$ cat config.mk
export PLATFORM = ihp-sg13g2
export DESIGN_NAME = retospect_cfg_loader
export DESIGN_NICKNAME = d
export VERILOG_FILES = /design/src/rtl/retospect_cfg_loader.sv
export SDC_FILE = /design/constraint.sdc
export NUM_CORES = 1
export LEC_CHECK = 0
export ABC_CLOCK_PERIOD_IN_PS = 2100
export BUFFER_PORTS_ARGS = -buffer_cell sg13g2_buf_4
export CORE_UTILIZATION = 61
export DETAILED_ROUTE_END_ITERATION = 16
export PLACE_DENSITY = 0.91
export SLEW_MARGIN = 5
export SYNTH_ARGS = -nofsm -noshare
export SYNTH_HDL_FRONTEND = slang
export SYNTH_SLANG_ARGS = --single-unit
$ cat constraint.sdc
create_clock -name clk -period 2.1 [get_ports clk]
set_input_delay 0.105 -clock clk [delete_from_list [all_inputs] [get_ports clk]]
set_output_delay 0.105 -clock clk [all_outputs]
set_load 0.02 [all_outputs]
$ cat src/rtl/retospect_cfg_loader.sv
// Byte-wide valid/ready loader that serialises configuration bytes LSB-first into the CNB shift chain.
// Define RETOSPECT_CFG_CRC_EN to require and check a trailing CRC-8 (poly 0x07, init 0x00) byte.
module retospect_cfg_loader #(
   parameter int unsigned CHAIN_BITS = 684
) (
   input  logic       clk,
   input  logic       reset,
   input  logic       start,
   input  logic       abort,
   input  logic [7:0] byte_in,
   input  logic       byte_valid,
   output logic       byte_ready,
   output logic       config_en,
   output logic       bs_out,
   output logic       busy,
   output logic       done,
   output logic       error
);

   localparam int unsigned      CNT_W    = $clog2(CHAIN_BITS + 1);
   localparam logic [CNT_W-1:0] LAST_CNT = CNT_W'(CHAIN_BITS);

   typedef enum logic [2:0] {
      S_IDLE,
      S_WAIT_BYTE,
      S_SHIFT,
`ifdef RETOSPECT_CFG_CRC_EN
      S_WAIT_CRC,
`endif
      S_DONE
   } state_t;

   state_t           state_q, state_d;
   logic [7:0]       sr_q, sr_d;
   logic [CNT_W-1:0] cnt_q, cnt_d;
   logic [CNT_W-1:0] cnt_inc;
   logic [2:0]       sub_q, sub_d;

   always_ff @(posedge clk or posedge reset) begin
      if (reset) begin
         state_q <= S_IDLE;
         sr_q    <= '0;
         cnt_q   <= '0;
         sub_q   <= '0;
      end else begin
         state_q <= state_d;
         sr_q    <= sr_d;
         cnt_q   <= cnt_d;
         sub_q   <= sub_d;
      end
   end

   always_comb begin
      state_d = state_q;
      sr_d    = sr_q;
      cnt_d   = cnt_q;
      sub_d   = sub_q;
      cnt_inc = cnt_q + CNT_W'(1);
      case (state_q)
         S_IDLE: begin
            if (start) begin
               cnt_d   = '0;
               state_d = S_WAIT_BYTE;
            end
         end
         S_WAIT_BYTE: begin
            if (byte_valid) begin
               sr_d    = byte_in;
               sub_d   = '0;
               state_d = S_SHIFT;
            end
         end
         S_SHIFT: begin
            sr_d  = {1'b0, sr_q[7:1]};
            cnt_d = cnt_inc;
            sub_d = sub_q + 3'd1;
            // Chain length wins over byte boundary: leftover bits of the final byte are dropped.
            if (cnt_inc == LAST_CNT) begin
`ifdef RETOSPECT_CFG_CRC_EN
               state_d = S_WAIT_CRC;
`else
               state_d = S_DONE;
`endif
            end else if (sub_q == 3'd7) begin
               state_d = S_WAIT_BYTE;
            end
         end
`ifdef RETOSPECT_CFG_CRC_EN
         S_WAIT_CRC: begin
            if (byte_valid) begin
               state_d = S_DONE;
            end
         end
`endif
         S_DONE: begin
            state_d = S_IDLE;
         end
         default: begin
            state_d = S_IDLE;
         end
      endcase
      if (abort) begin
         state_d = S_IDLE;
      end
   end

`ifdef RETOSPECT_CFG_CRC_EN
   logic [7:0] crc_q, crc_d;
   logic       error_q, error_d;

   always_ff @(posedge clk or posedge reset) begin
      if (reset) begin
         crc_q   <= '0;
         error_q <= 1'b0;
      end else begin
         crc_q   <= crc_d;
         error_q <= error_d;
      end
   end

   always_comb begin
      crc_d   = crc_q;
      error_d = error_q;
      if (state_q == S_IDLE && start && !abort) begin
         crc_d   = '0;
         error_d = 1'b0;
      end else if (state_q == S_SHIFT) begin
         crc_d = {crc_q[6:0], 1'b0} ^ ((crc_q[7] ^ sr_q[0]) ? 8'h07 : 8'h00);
      end else if (state_q == S_WAIT_CRC && byte_valid && !abort && byte_in != crc_q) begin
         error_d = 1'b1;
      end
   end

   assign error = error_q;
`else
   assign error = 1'b0;
`endif

   always_comb begin
      byte_ready = (state_q == S_WAIT_BYTE);
`ifdef RETOSPECT_CFG_CRC_EN
      byte_ready = byte_ready | (state_q == S_WAIT_CRC);
`endif
      config_en = (state_q == S_SHIFT);
      bs_out    = (state_q == S_SHIFT) & sr_q[0];
      busy      = (state_q != S_IDLE);
      done      = (state_q == S_DONE);
   end

endmodule

== Word-level counts from Yosys, hierarchy flattened ==
Index checks and enable logic that the tools add are counted.

* Add/subtract/negate cells: 2
* Equal/unequal tests: 10
* Multiplexer cells: 12
* Bitwise logic cells: 1
* Reductions and logical operators: 7

{| class="wikitable"
|+ Operators with widths
! kind !! count
|-
| $pmux W10 S2 || 1
|-
| $mux W3 || 6
|-
| $pmux W8 S2 || 1
|-
| $add A10 B1 Y10 const B || 1
|-
| $eq A10 B10 Y1 const B || 1
|-
| $mux W10 || 1
|-
| $pmux W3 S3 || 1
|-
| $mux W8 || 1
|-
| $eq A3 B2 Y1 const B || 2
|-
| $ne A3 B3 Y1 const B || 2
|-
| $pmux W3 S2 || 1
|-
| $ne A2 B2 Y1 const B || 2
|-
| $ne A4 B2 Y1 const B || 1
|-
| $reduce_and A2 Y1 || 2
|-
| $reduce_bool A2 Y1 || 2
|-
| $add A3 B1 Y3 const B || 1
|-
| $eq A3 B1 Y1 const B || 1
|-
| $eq A3 B3 Y1 const B || 1
|-
| $logic_not A3 Y1 || 1
|-
| $reduce_and A3 Y1 || 1
|-
| $reduce_bool A3 Y1 || 1
|-
| $and A1 B1 Y1 || 1
|}

* Bits in registers: 24
* Input bits: 13
* Word-level logic and storage cells: 36

== Logic depth before layout (Yosys ltp) ==
Gate-level depths: netlist (run 1).

* Depth after elaboration: 5
* Mapped depth: 6

== Worst setup path after synthesis (run 1) ==
No wires, ideal clock.

* Path kind: reg2reg
* Start point: reg cnt_q[2]
* End point: reg cnt_q[7]
* Data arrival time: 914 ps
* Setup slack: 1067 ps
* Cell stages (with the launch flop): 5
* Buffers on the path: 0
* Period minus slack after synthesis: 1033 ps
* Cell sequence: dfrbpq_1 -> and4_2 -> nand4_1 -> mux2_1 -> a21o_1

* Word-level cells in the longest chain between the ends: 2

{| class="wikitable"
|+ RTL lines
! element !! line !! text
|-
| from (decl) || 35 || <nowiki>logic [CNT_W-1:0] cnt_q, cnt_d;</nowiki>
|-
| from (signal assigned) || 48 || <nowiki>cnt_q <= cnt_d;</nowiki>
|-
| $add A10 B1 Y10 || 58 || <nowiki>cnt_inc = cnt_q + CNT_W'(1);</nowiki>
|-
| $pmux W10 S2 || 59 || <nowiki>case (state_q)</nowiki>
|}

Every way passes these cells.
A chain may end at the register's enable or synchronous reset.

== Worst setup path after layout (run 1) ==
* Start point: reg state_q[0]
* End point: out bs_out

* Word-level cells in the longest chain between the ends: 2

{| class="wikitable"
|+ RTL lines
! element !! line !! text
|-
| from (decl) || 33 || <nowiki>state_t state_q, state_d;</nowiki>
|-
| from (signal assigned) || 46 || <nowiki>state_q <= state_d;</nowiki>
|-
| $eq A3 B2 Y1 || 145 || <nowiki>bs_out = (state_q == S_SHIFT) & sr_q[0];</nowiki>
|-
| $and A1 B1 Y1 || 145 ||
|-
| to (decl) || 14 || <nowiki>output logic bs_out,</nowiki>
|}

Every way passes these cells.

==> results of run 1 <==
logic make-up (layout without fill, tap and decap cells):
kind of cell    count (synthesis)  after routing  share of synthesized area, %
simple gates                   63             63                         23.33
compound gates                 36             36                         15.15
flops                          23             23                         46.59
buf+inv                        18             44                         4.877
mux                            12             12                         9.153
other cells                     1              1                        0.3001
xor+xnor                        1              1                        0.6002
sequential cells by signal, indices dropped and copies added (netlist names):
name	cells
sub_q	3
state_q	2
cnt_q	10
sr_q	8
layout make-up:
class	count	area, µm²
clock buffer	5	45.36
clock inverter	1	5.443
fill	154	1038
inverter	8	43.55
multi-input combinational	112	1167
sequential	23	1127
tie	1	7.258
timing repair buffer	30	341.1
through the flow:
| stage | hold slack, ns | instance area (µm²) | total power [mW] |
|---|---|---|---|
| 2_1_floorplan | 0.1637 | 2419 | 0.9030 |
| 3_3_place_gp | 0.2626 | 2685 | 0.9556 |
| 3_5_place_dp | 0.2623 | 2685 | 0.9693 |
| 4_1_cts | 0.04754 | 2736 | 1.101 |
| 5_1_grt | 0.03190 | 2736 | 1.151 |
| 6_report | 0.05938 | 2736 | 1.099 |
worst max path at each step:
stage,start,to,depth (start not counted),slack (ns)
finish,state_q[0],bs_out,5,0.79
global route,state_q[0],bs_out,5,0.66
floorplan,cnt_q[2],cnt_q[7],4,1.07
CTS,state_q[0],bs_out,5,0.80
detailed placement,cnt_q[0],cnt_q[7],4,0.95
global placement,cnt_q[3],cnt_q[7],4,1.02
power by group through the flow:
stage	Clock [mW]	Combinational (mW)	Sequential, mW
after floorplan	0	0.155	0.748
after global placement	0	0.193	0.762
after detailed placement	0	0.202	0.767
after CTS	0.141	0.204	0.755
after global routing	0.158	0.229	0.763
final	0.138	0.205	0.756
routing by layer:
layer	GRT usage [%]	vias up	part of all wire, %
Metal1	-	602	-
Metal2	19.38	518	54
Metal3	9.014	41	41
Metal4	0.1572	0	5.0
Metal5	0	-	0
cells in the final DEF, fill, tap and decap left out, types with 2 or more instances in the layout:
cell	n
nor2b_1	9
a22oi_1	6
buf_1	13
mux2_1	10
a21oi_1	11
a21o_1	2
and2_1	7
o21ai_1	13
inv_1	9
dfrbpq_1	23
mux2_2	2
a221oi_1	4
nand2b_1	6
nand3_1	7
buf_4	17
nor2_1	7
nand2_1	16
or4_1	2
or2_1	2
buf_2	5
==> flow_metrics.env, run 1 <==
export IMPL_drtPass1Iterations=4
export IMPL_cts_sinks=23
export IMPL_synthTopCellsByCount="dfrbpq_1 (23), nand2_1 (16), o21ai_1 (13)"
export IMPL_final_setup_tns_ns=0
export IMPL_synth_top_area_share_pct=46.59
export IMPL_period_needed_ns=1.305
export IMPL_drc=0
export IMPL_nets=194
export IMPL_syn_area_per_cell_um2=15.71
export IMPL_die_w_um=97.97
export IMPL_setup_slack_ns=0.7946
export IMPL_synth_area_leader_cell="dfrbpq_1"
export IMPL_p_sw_uw=234.0
export IMPL_drtIter0Drc=91
export IMPL_hold_path_startpoint="abort"
export IMPL_drv_fanout=0
export IMPL_leakage_nw=83.32
export IMPL_grt_pass1_wl_um=6991
export IMPL_rr_endpoint="cnt_q[7]"
export IMPL_grt_usage_pct=6.777
export IMPL_dp_slack_ns=0.9532
export IMPL_numPlacedInstances=174
export IMPL_p_comb_share_pct=18.7
export IMPL_rows=16
export IMPL_boundaryPins=19
export IMPL_p_sw_share_pct=21.29
export IMPL_core_region_area_um2=3774
export IMPL_stdcell_count=180
export IMPL_critPathMostFrequentCell="inv_1"
export IMPL_clk_pin_slew_ns=0.06
export IMPL_dpl_hpwl_um=3361
export IMPL_clock_tree_buffer_depth=2
export IMPL_dr_wl_metal3_um=1730
export IMPL_wl_metal4_um=212
export IMPL_n_antenna_cell=0
export IMPL_pwr_share_clk_pct=12.6
export IMPL_critPathKind="reg2out"
export IMPL_cp_arrival_ns=1.20
export IMPL_synth_area_leaders="dfrbpq_1 (47%), mux2_1 (7.5%), o21ai_1 (4.9%)"
export IMPL_cts_tree="built"
export IMPL_synth_most_common_cell="dfrbpq_1"
export IMPL_clock_fmax_ghz=0.7660
export IMPL_drv_slew=0
export IMPL_relSlewSlack_pct=88.78
export IMPL_startpoint_type="flop"
export IMPL_yosysWarnings=1
export IMPL_fin_crit_sh_pct=62.16
export IMPL_wirelength_um=4255
export IMPL_antenna_found_initial=0
export IMPL_slowest_delay_ns=0.26
export IMPL_cts_resized=0
export IMPL_cap_violations=0
export IMPL_synth_seq_cells=23
export IMPL_grt_pass1_vias=1163
export IMPL_pwr_share_seq_pct=68.7
export IMPL_vias=1161
export IMPL_rsz0062_at_grt="false"
export IMPL_r2r_start="cnt_q[0]"
export IMPL_synth_area_um2=2419
export IMPL_r2r_slack_ns=0.93
export IMPL_wl_per_cell_um=23.64
export IMPL_wl_metal2_um=2312
export IMPL_power_internal_uw=865.2
export IMPL_syn_nets=167
export IMPL_cts_max_level=2
export IMPL_hp_class="in2reg"
export IMPL_taps=0
export IMPL_holdPathEnd="state_q[1]"
export IMPL_hold_depth=2
export IMPL_hold_viol=0
export IMPL_crit_buf_inv=3
export IMPL_cts_root_buf="buf_2"
export IMPL_critPathSlowestCell="dfrbpq_1"
export IMPL_drive_above_1_share_pct=14.44
export IMPL_critical_path_top_delay_family="buffers and inverters"
export IMPL_clock_latency_ns=0.20
export IMPL_vdd_drop_max_uv=3044
export IMPL_cp_end_kind="output pin"
export IMPL_overflow=0
export IMPL_die_y_um=97.97
export IMPL_globalplace_congestion=0.4700
export IMPL_worst_slew_pin_transition_ns=0.2814
export IMPL_status="finished, final reports clean"
export IMPL_drt_vias_per_instance=6.450
export IMPL_synth_cell_type_count=28
export IMPL_power_per_cell_area_nw_per_um2=401.8
export IMPL_crit_required_ns=2.00
export IMPL_area_delta_synth_final_pct=13.13
export IMPL_worstPathCellList="inv_1, nand2_1, inv_1, and2_1, buf_4"
export IMPL_netlist_instances=154
export IMPL_setup_viol_count_final=0
export IMPL_ys_seq_area_share_pct=46.59
export IMPL_fin_util_pct=72.50
export IMPL_cp_max_fo=8
export IMPL_die_area_um2=9597
export IMPL_synth_flop_cell="dfrbpq_1"
export IMPL_hold_buffers=0
export IMPL_portBuffers=17
export IMPL_fin_skew_ns=0.003534
export IMPL_grt_max_degree=9
export IMPL_cts_setup_buffers=0
export IMPL_start_util_pct=64.09
export IMPL_numCtsBuffers=5
export IMPL_ant_nets=0
export IMPL_reg2reg_depth=4
No activity file was read; power rests on OpenSTA's default activity.
==> inputs of run 2 (changes only) <==
Settings changed: ABC_AREA set to 1, ABC_CLOCK_PERIOD_IN_PS 2100 to 1200, CORE_UTILIZATION 61 to 51, PLACE_DENSITY 0.91 to 0.83.
Clock period 2.1 ns to 1.2 ns, I/O delays scaled along.
==> flow_metrics.env, run 2 <==
export IMPL_status="finished, final reports clean"
export IMPL_wl_metal2_um=2125
export IMPL_hold_buffers=0
export IMPL_synth_seq_cells=23
export IMPL_cp_arrival_ns=1.28
export IMPL_portBuffers=17
export IMPL_final_seq_area_um2=1136
export IMPL_cts_max_level=2
export IMPL_vdd_drop_max_uv=12610
export IMPL_ant_nets=0
export IMPL_startpoint_type="flop"
export IMPL_slowest_delay_ns=0.21
export IMPL_fin_skew_ns=0.005955
export IMPL_globalplace_congestion=0.4711
export IMPL_n_antenna_cell=0
export IMPL_multi_input_area_um2=916.3
export IMPL_clock_latency_ns=0.21
export IMPL_synth_area_mux_share_pct=0
export IMPL_cts_tree="built"
export IMPL_synth_xor_xnor_area_share_pct=1.992
export IMPL_crit_required_ns=1.30
export IMPL_hold_path_startpoint="byte_in[7]"
export IMPL_critPathMostFrequentCell="nand2_2"
export IMPL_rows=16
export IMPL_cp_max_fo=3
export IMPL_area_delta_synth_final_pct=21.83
export IMPL_fin_area_um2=2664
export IMPL_rsz0062_at_grt="true"
export IMPL_core_region_area_um2=3919
export IMPL_synth_simple_gate_area_share_pct=24.81
export IMPL_grt_usage_pct=6.045
export IMPL_setup_viol_count_final=0
export IMPL_synth_flop_cell="dfrbpq_1"
export IMPL_n_fill_cell=180
export IMPL_wl_per_cell_um=21.03
export IMPL_cts_sinks=23
export IMPL_wirelength_um=4079
export IMPL_synth_most_common_cell="dfrbpq_1"
export IMPL_worst_slew_pin_transition_ns=0.2364
export IMPL_synth_cell_type_count=20
export IMPL_period_needed_ns=1.179
export IMPL_critical_path_top_delay_family="simple AND/OR/NAND/NOR gates"
export IMPL_fin_crit_sh_pct=98.24
export IMPL_r2r_start="cnt_q[1]"
export IMPL_drtPass1Iterations=4
export IMPL_synthTopCellsByCount="dfrbpq_1 (23), inv_1 (19), o21ai_1 (18)"
export IMPL_critPathKind="reg2reg"
export IMPL_cap_violations=0
export IMPL_hp_class="in2reg"
export IMPL_dpl_hpwl_um=3031
export IMPL_numCtsBuffers=5
export IMPL_leakage_nw=95.63
export IMPL_holdPathEnd="sr_q[7]"
export IMPL_synth_compound_area_share_pct=14.77
export IMPL_hold_depth=3
export IMPL_synth_comb_area_leader="simple AND/OR/NAND/NOR gates"
export IMPL_top_register="cnt_q"
export IMPL_relSlewSlack_pct=90.57
export IMPL_power_per_cell_area_nw_per_um2=892.5
export IMPL_crit_buf_inv=0
export IMPL_clock_fmax_ghz=0.8482
export IMPL_dr_wl_metal3_um=1642
export IMPL_drv_fanout=0
export IMPL_synth_area_leader_cell="dfrbpq_1"
export IMPL_clock_tree_buffer_depth=2
export IMPL_netlist_instances=149
export IMPL_die_area_um2=10100
export IMPL_largest_register_ff_count=10
export IMPL_nets=208
export IMPL_r2r_slack_ns=0.02
export IMPL_cp_end_kind="flop"
export IMPL_drtIter0Drc=93
export IMPL_syn_area_per_cell_um2=14.67
export IMPL_drv_slew=0
export IMPL_ys_seq_area_share_pct=51.54
export IMPL_worstPathCellList="nand2_2, nor2_2, nand4_1, xnor2_1, nand2_2, nand2_2, nand2_2, nand3_1, nand2_1"
export IMPL_reg2reg_depth=9
export IMPL_drc=0
export IMPL_vias=1132
export IMPL_grt_max_degree=9
export IMPL_layout_common_cells="buf_1 (23), inv_1 (20), o21ai_1 (18), dfrbpq_1 (18), buf_4 (17)"
export IMPL_hold_viol=0
export IMPL_reg_largest_list="cnt_q (10), sr_q (8), sub_q (3)"
export IMPL_synth_area_um2=2186
export IMPL_final_common_cell="buf_1"
export IMPL_cts_root_buf="buf_2"
export IMPL_clk_pin_slew_ns=0.07
export IMPL_syn_nets=162
export IMPL_antenna_found_initial=0
export IMPL_yosysWarnings=1
export IMPL_boundaryPins=19
export IMPL_grt_pass1_vias=1081
export IMPL_die_y_um=100.5
export IMPL_drt_vias_per_instance=5.835
export IMPL_die_w_um=100.5
export IMPL_taps=0
export IMPL_synth_top_area_share_pct=51.54
export IMPL_final_setup_tns_ns=0
export IMPL_start_util_pct=55.79
export IMPL_drive_above_1_share_pct=22.16
export IMPL_overflow=0
export IMPL_grt_pass1_wl_um=6408
export IMPL_wl_metal4_um=286
export IMPL_critPathSlowestCell="dfrbpq_2"
export IMPL_synth_area_leaders="dfrbpq_1 (52%), o21ai_1 (7.5%), a21oi_1 (6.6%)"
export IMPL_placed_area_um2=2491
export IMPL_rr_endpoint="state_q[0]"
-- run 2: changes by cell type after synthesis, moves of 6 or more --
cell     change
a22oi_1      -6
nor2_1       +9
inv_1       +11
mux2_1      -10
buf_1        -6
and2_1       -7
nor2b_1      -7
-- run 2: power by group --
group          internal (mW)  total, mW  switching [mW]
Combinational          0.308      0.709           0.401
Clock                 0.0860      0.248           0.162
Sequential              1.33       1.42          0.0859
Total                   1.73       2.38           0.649
-- run 2: tightest hold or removal path: stages --
cell and delay [ns]:
buf_4 0.06, nand3_1 0.04, o21ai_1 0.04
-- run 2: how the worst max path moves through the flow --
stage,end,cells past startpoint,from,slack [ns]
2_1_floorplan,sr_q[0],7,state_q[0],0.11
3_3_place_gp,state_q[1],8,cnt_q[0],0.10
3_5_place_dp,state_q[1],8,cnt_q[0],-0.02
4_1_cts,state_q[1],9,cnt_q[0],0.005
5_1_grt,cnt_q[9],9,cnt_q[3],-0.03
6_report,state_q[0],9,cnt_q[1],0.02
-- run 2: timing repair --
item / CTS / global route
resized for setup: 0 / 8
setup buffers: 3 / 11
pin swaps: 2 / 6
endpoints found under the setup margin: 2 / 12
-- run 2: routing by layer --
metal	global-route usage, %	part of all wire, %
Metal2	15.88	52
Metal3	8.515	40
Metal4	0.7917	7.0
Metal5	0	0.59
-- run 2: logic make-up (layout without fill, tap and decap cells) --
family	after synthesis	count (layout)
AO/OA/AOI/OAI	35	35
XOR/XNOR	3	3
buffers and inverters	24	69
flip-flops	23	23
other	1	1
AND/OR/NAND/NOR	63	63
-- run 2: metrics by stage --
| step | instances | utilization (%) | setup slack, ns | hold slack, ns | power [mW] |
|---|---|---|---|---|---|
| floorplan | 149 | - | 0.1083 | 0.1631 | 1.851 |
| global placement | 174 | 63.56 | 0.1046 | 0.2348 | 2.046 |
| detailed placement | 174 | 63.56 | -0.02047 | 0.2389 | 2.084 |
| CTS | 183 | 65.42 | 0.005104 | 0.01844 | 2.316 |
| global route | 194 | 67.96 | -0.03068 | 0.009836 | 2.510 |
| finish | 194 | 67.96 | 0.02109 | 0.01954 | 2.377 |
-- run 2: layout make-up --
class	instances	area share (%)
clock buffers	5	1.703
inverters	19	3.883
multi-input cells	101	34.40
clock inverters	1	0.2044
flip-flops and latches	23	42.64
repair buffers	44	16.89
tie cells	1	0.2725
==> inputs of run 3 (changes only) <==
Settings changed: ABC_CLOCK_PERIOD_IN_PS 1200 to 1100, CORE_UTILIZATION 51 to 56, PLACE_DENSITY 0.83 to 0.86.
Clock period 1.2 ns to 1.1 ns, I/O delays scaled along.
==> flow_metrics.env, run 3 (same netlist as run 2, synthesis figures left out) <==
export IMPL_wl_per_cell_um=21.11
export IMPL_grt_pass1_wl_um=6609
export IMPL_die_y_um=97.49
export IMPL_wirelength_um=4285
export IMPL_grt_usage_pct=6.630
export IMPL_hp_class="in2reg"
export IMPL_cts_max_level=2
export IMPL_cts_tree="built"
export IMPL_fin_crit_sh_pct=108.0
export IMPL_final_common_cell="buf_1"
export IMPL_setup_viol_count_final=2
export IMPL_drc=0
export IMPL_fin_skew_ns=0.009120
export IMPL_cap_violations=0
export IMPL_fin_area_um2=2787
export IMPL_numCtsBuffers=5
export IMPL_startpoint_type="flop"
export IMPL_leakage_nw=79.31
export IMPL_top_register="cnt_q"
export IMPL_drtIter0Drc=103
export IMPL_crit_required_ns=1.19
export IMPL_die_area_um2=9503
export IMPL_grt_max_degree=9
export IMPL_rsz0062_at_grt="true"
export IMPL_cts_root_buf="buf_2"
export IMPL_rows=16
export IMPL_cp_arrival_ns=1.28
export IMPL_violations="setup timing"
export IMPL_n_antenna_cell=0
export IMPL_largest_register_ff_count=10
export IMPL_overflow=0
export IMPL_drv_slew=0
export IMPL_dpl_hpwl_um=2989
export IMPL_status="complete, but fails checks"
export IMPL_nets=217
export IMPL_ant_nets=0
export IMPL_drv_fanout=0
export IMPL_taps=0
export IMPL_clock_tree_buffer_depth=2
export IMPL_hold_viol=0
export IMPL_worst_slew_pin_transition_ns=0.2394
export IMPL_vias=1212
export IMPL_cts_sinks=23
export IMPL_period_needed_ns=1.188
export IMPL_cp_end_kind="flop"
export IMPL_n_fill_cell=164
export IMPL_placed_area_um2=2513
export IMPL_clock_fmax_ghz=0.8421
export IMPL_vdd_drop_max_uv=7516
export IMPL_antenna_found_initial=0
export IMPL_grt_pass1_vias=1110
export IMPL_stdcell_count=203
export IMPL_die_w_um=97.49
export IMPL_dr_wl_metal3_um=1739
export IMPL_area_delta_synth_final_pct=27.47
export IMPL_globalplace_congestion=0.4707
export IMPL_r2r_start="cnt_q[1]"
export IMPL_portBuffers=17
export IMPL_clk_pin_slew_ns=0.07
export IMPL_drt_vias_per_instance=5.970
export IMPL_wl_metal2_um=2150
export IMPL_reg_largest_list="cnt_q (10), sr_q (8), sub_q (3)"
export IMPL_hold_path_startpoint="byte_in[3]"
export IMPL_power_per_cell_area_nw_per_um2=952.7
export IMPL_setup_slack_ns=-0.08752
export IMPL_wl_metal4_um=395
export IMPL_crit_start="cnt_q[1]"
export IMPL_core_region_area_um2=3745
export IMPL_numPlacedInstances=177
export IMPL_relSlewSlack_pct=90.45
export IMPL_start_util_pct=58.38
export IMPL_drtPass1Iterations=4
export IMPL_boundaryPins=19
export IMPL_drive_above_1_share_pct=23.15
export IMPL_clock_latency_ns=0.20
export IMPL_cp_max_fo=3
export IMPL_r2r_slack_ns=-0.09
export IMPL_dp_slack_ns=-0.03241
export IMPL_layout_common_cells="buf_1 (28), inv_1 (19), o21ai_1 (18), dfrbpq_1 (18), buf_4 (17)"
export IMPL_critPathKind="reg2reg"
## run 3: changes by cell type in the layout (fill, tap and decap cells not counted), sizes merged
cell	delta
buf	+7
dlygate4sd3	+2
## run 3: power breakdown
| part | total, mW | switching (mW) | internal [mW] |
|---|---|---|---|
| Clock | 0.268 | 0.174 | 0.0938 |
| Combinational | 0.840 | 0.457 | 0.383 |
| Sequential | 1.55 | 0.0907 | 1.46 |
## run 3: what timing repair did
action,4_1_cts,5_1_grt
gates resized for setup,6,10
setup endpoints to repair,4,20
hold buffers,0,2
setup buffers,6,12
pin swaps,4,3
endpoints found under the hold margin,0,1
## run 3: path summary, 6_finish.rpt
check                             endpoint  depth (start not counted)
worst max register to register  state_q[1]                          8
worst min register to register    sub_q[1]                          2
max in group asynchronous         cnt_q[2]                          3
worst min-delay path               sr_q[3]                          3
min in group asynchronous          sr_q[4]                          2
worst max-delay path            state_q[1]                          8
## run 3: layout make-up
cell class              count  area, µm²  share of cell area (%)
repair buffers             53      566.1                   20.31
flip-flops and latches     23       1136                   40.76
clock buffers               5      45.36                   1.628
inverters                  19      105.2                   3.776
clock inverters             1      5.443                  0.1953
multi-input cells         101      921.7                   33.07
tie cells                   1      7.258                  0.2604
## run 3: per-stage QoR
stage                     power, mW  setup TNS, ns  hold WS, ns  utilization [%]
after detailed placement      2.277       -0.03241       0.2322            67.10
after floorplan               2.020              0       0.1581                -
after CTS                     2.551       -0.02401     0.008995            70.01
after global routing          2.809         -1.251      0.03153            74.42
after global placement        2.239              0       0.2309            67.10
final                         2.655        -0.1398      0.06743            74.42
## run 3: critical path, cell delays in order (launching register included)
cell and delay (ns):
dfrbpq_2 0.20, nand2_2 0.06, nor2_2 0.07, nand4_1 0.18, xnor2_1 0.22, nand3_1 0.15
nand2_1 0.07, nand3_1 0.09, nand2_1 0.04
## run 3: metal layers
layer | vias up | global-route usage (%) | share of wire (%)
Metal5 | - | 0 | 0
Metal4 | 0 | 0.6882 | 9.2
Metal3 | 65 | 9.684 | 41
Metal2 | 542 | 17.26 | 50
Metal1 | 605 | - | -
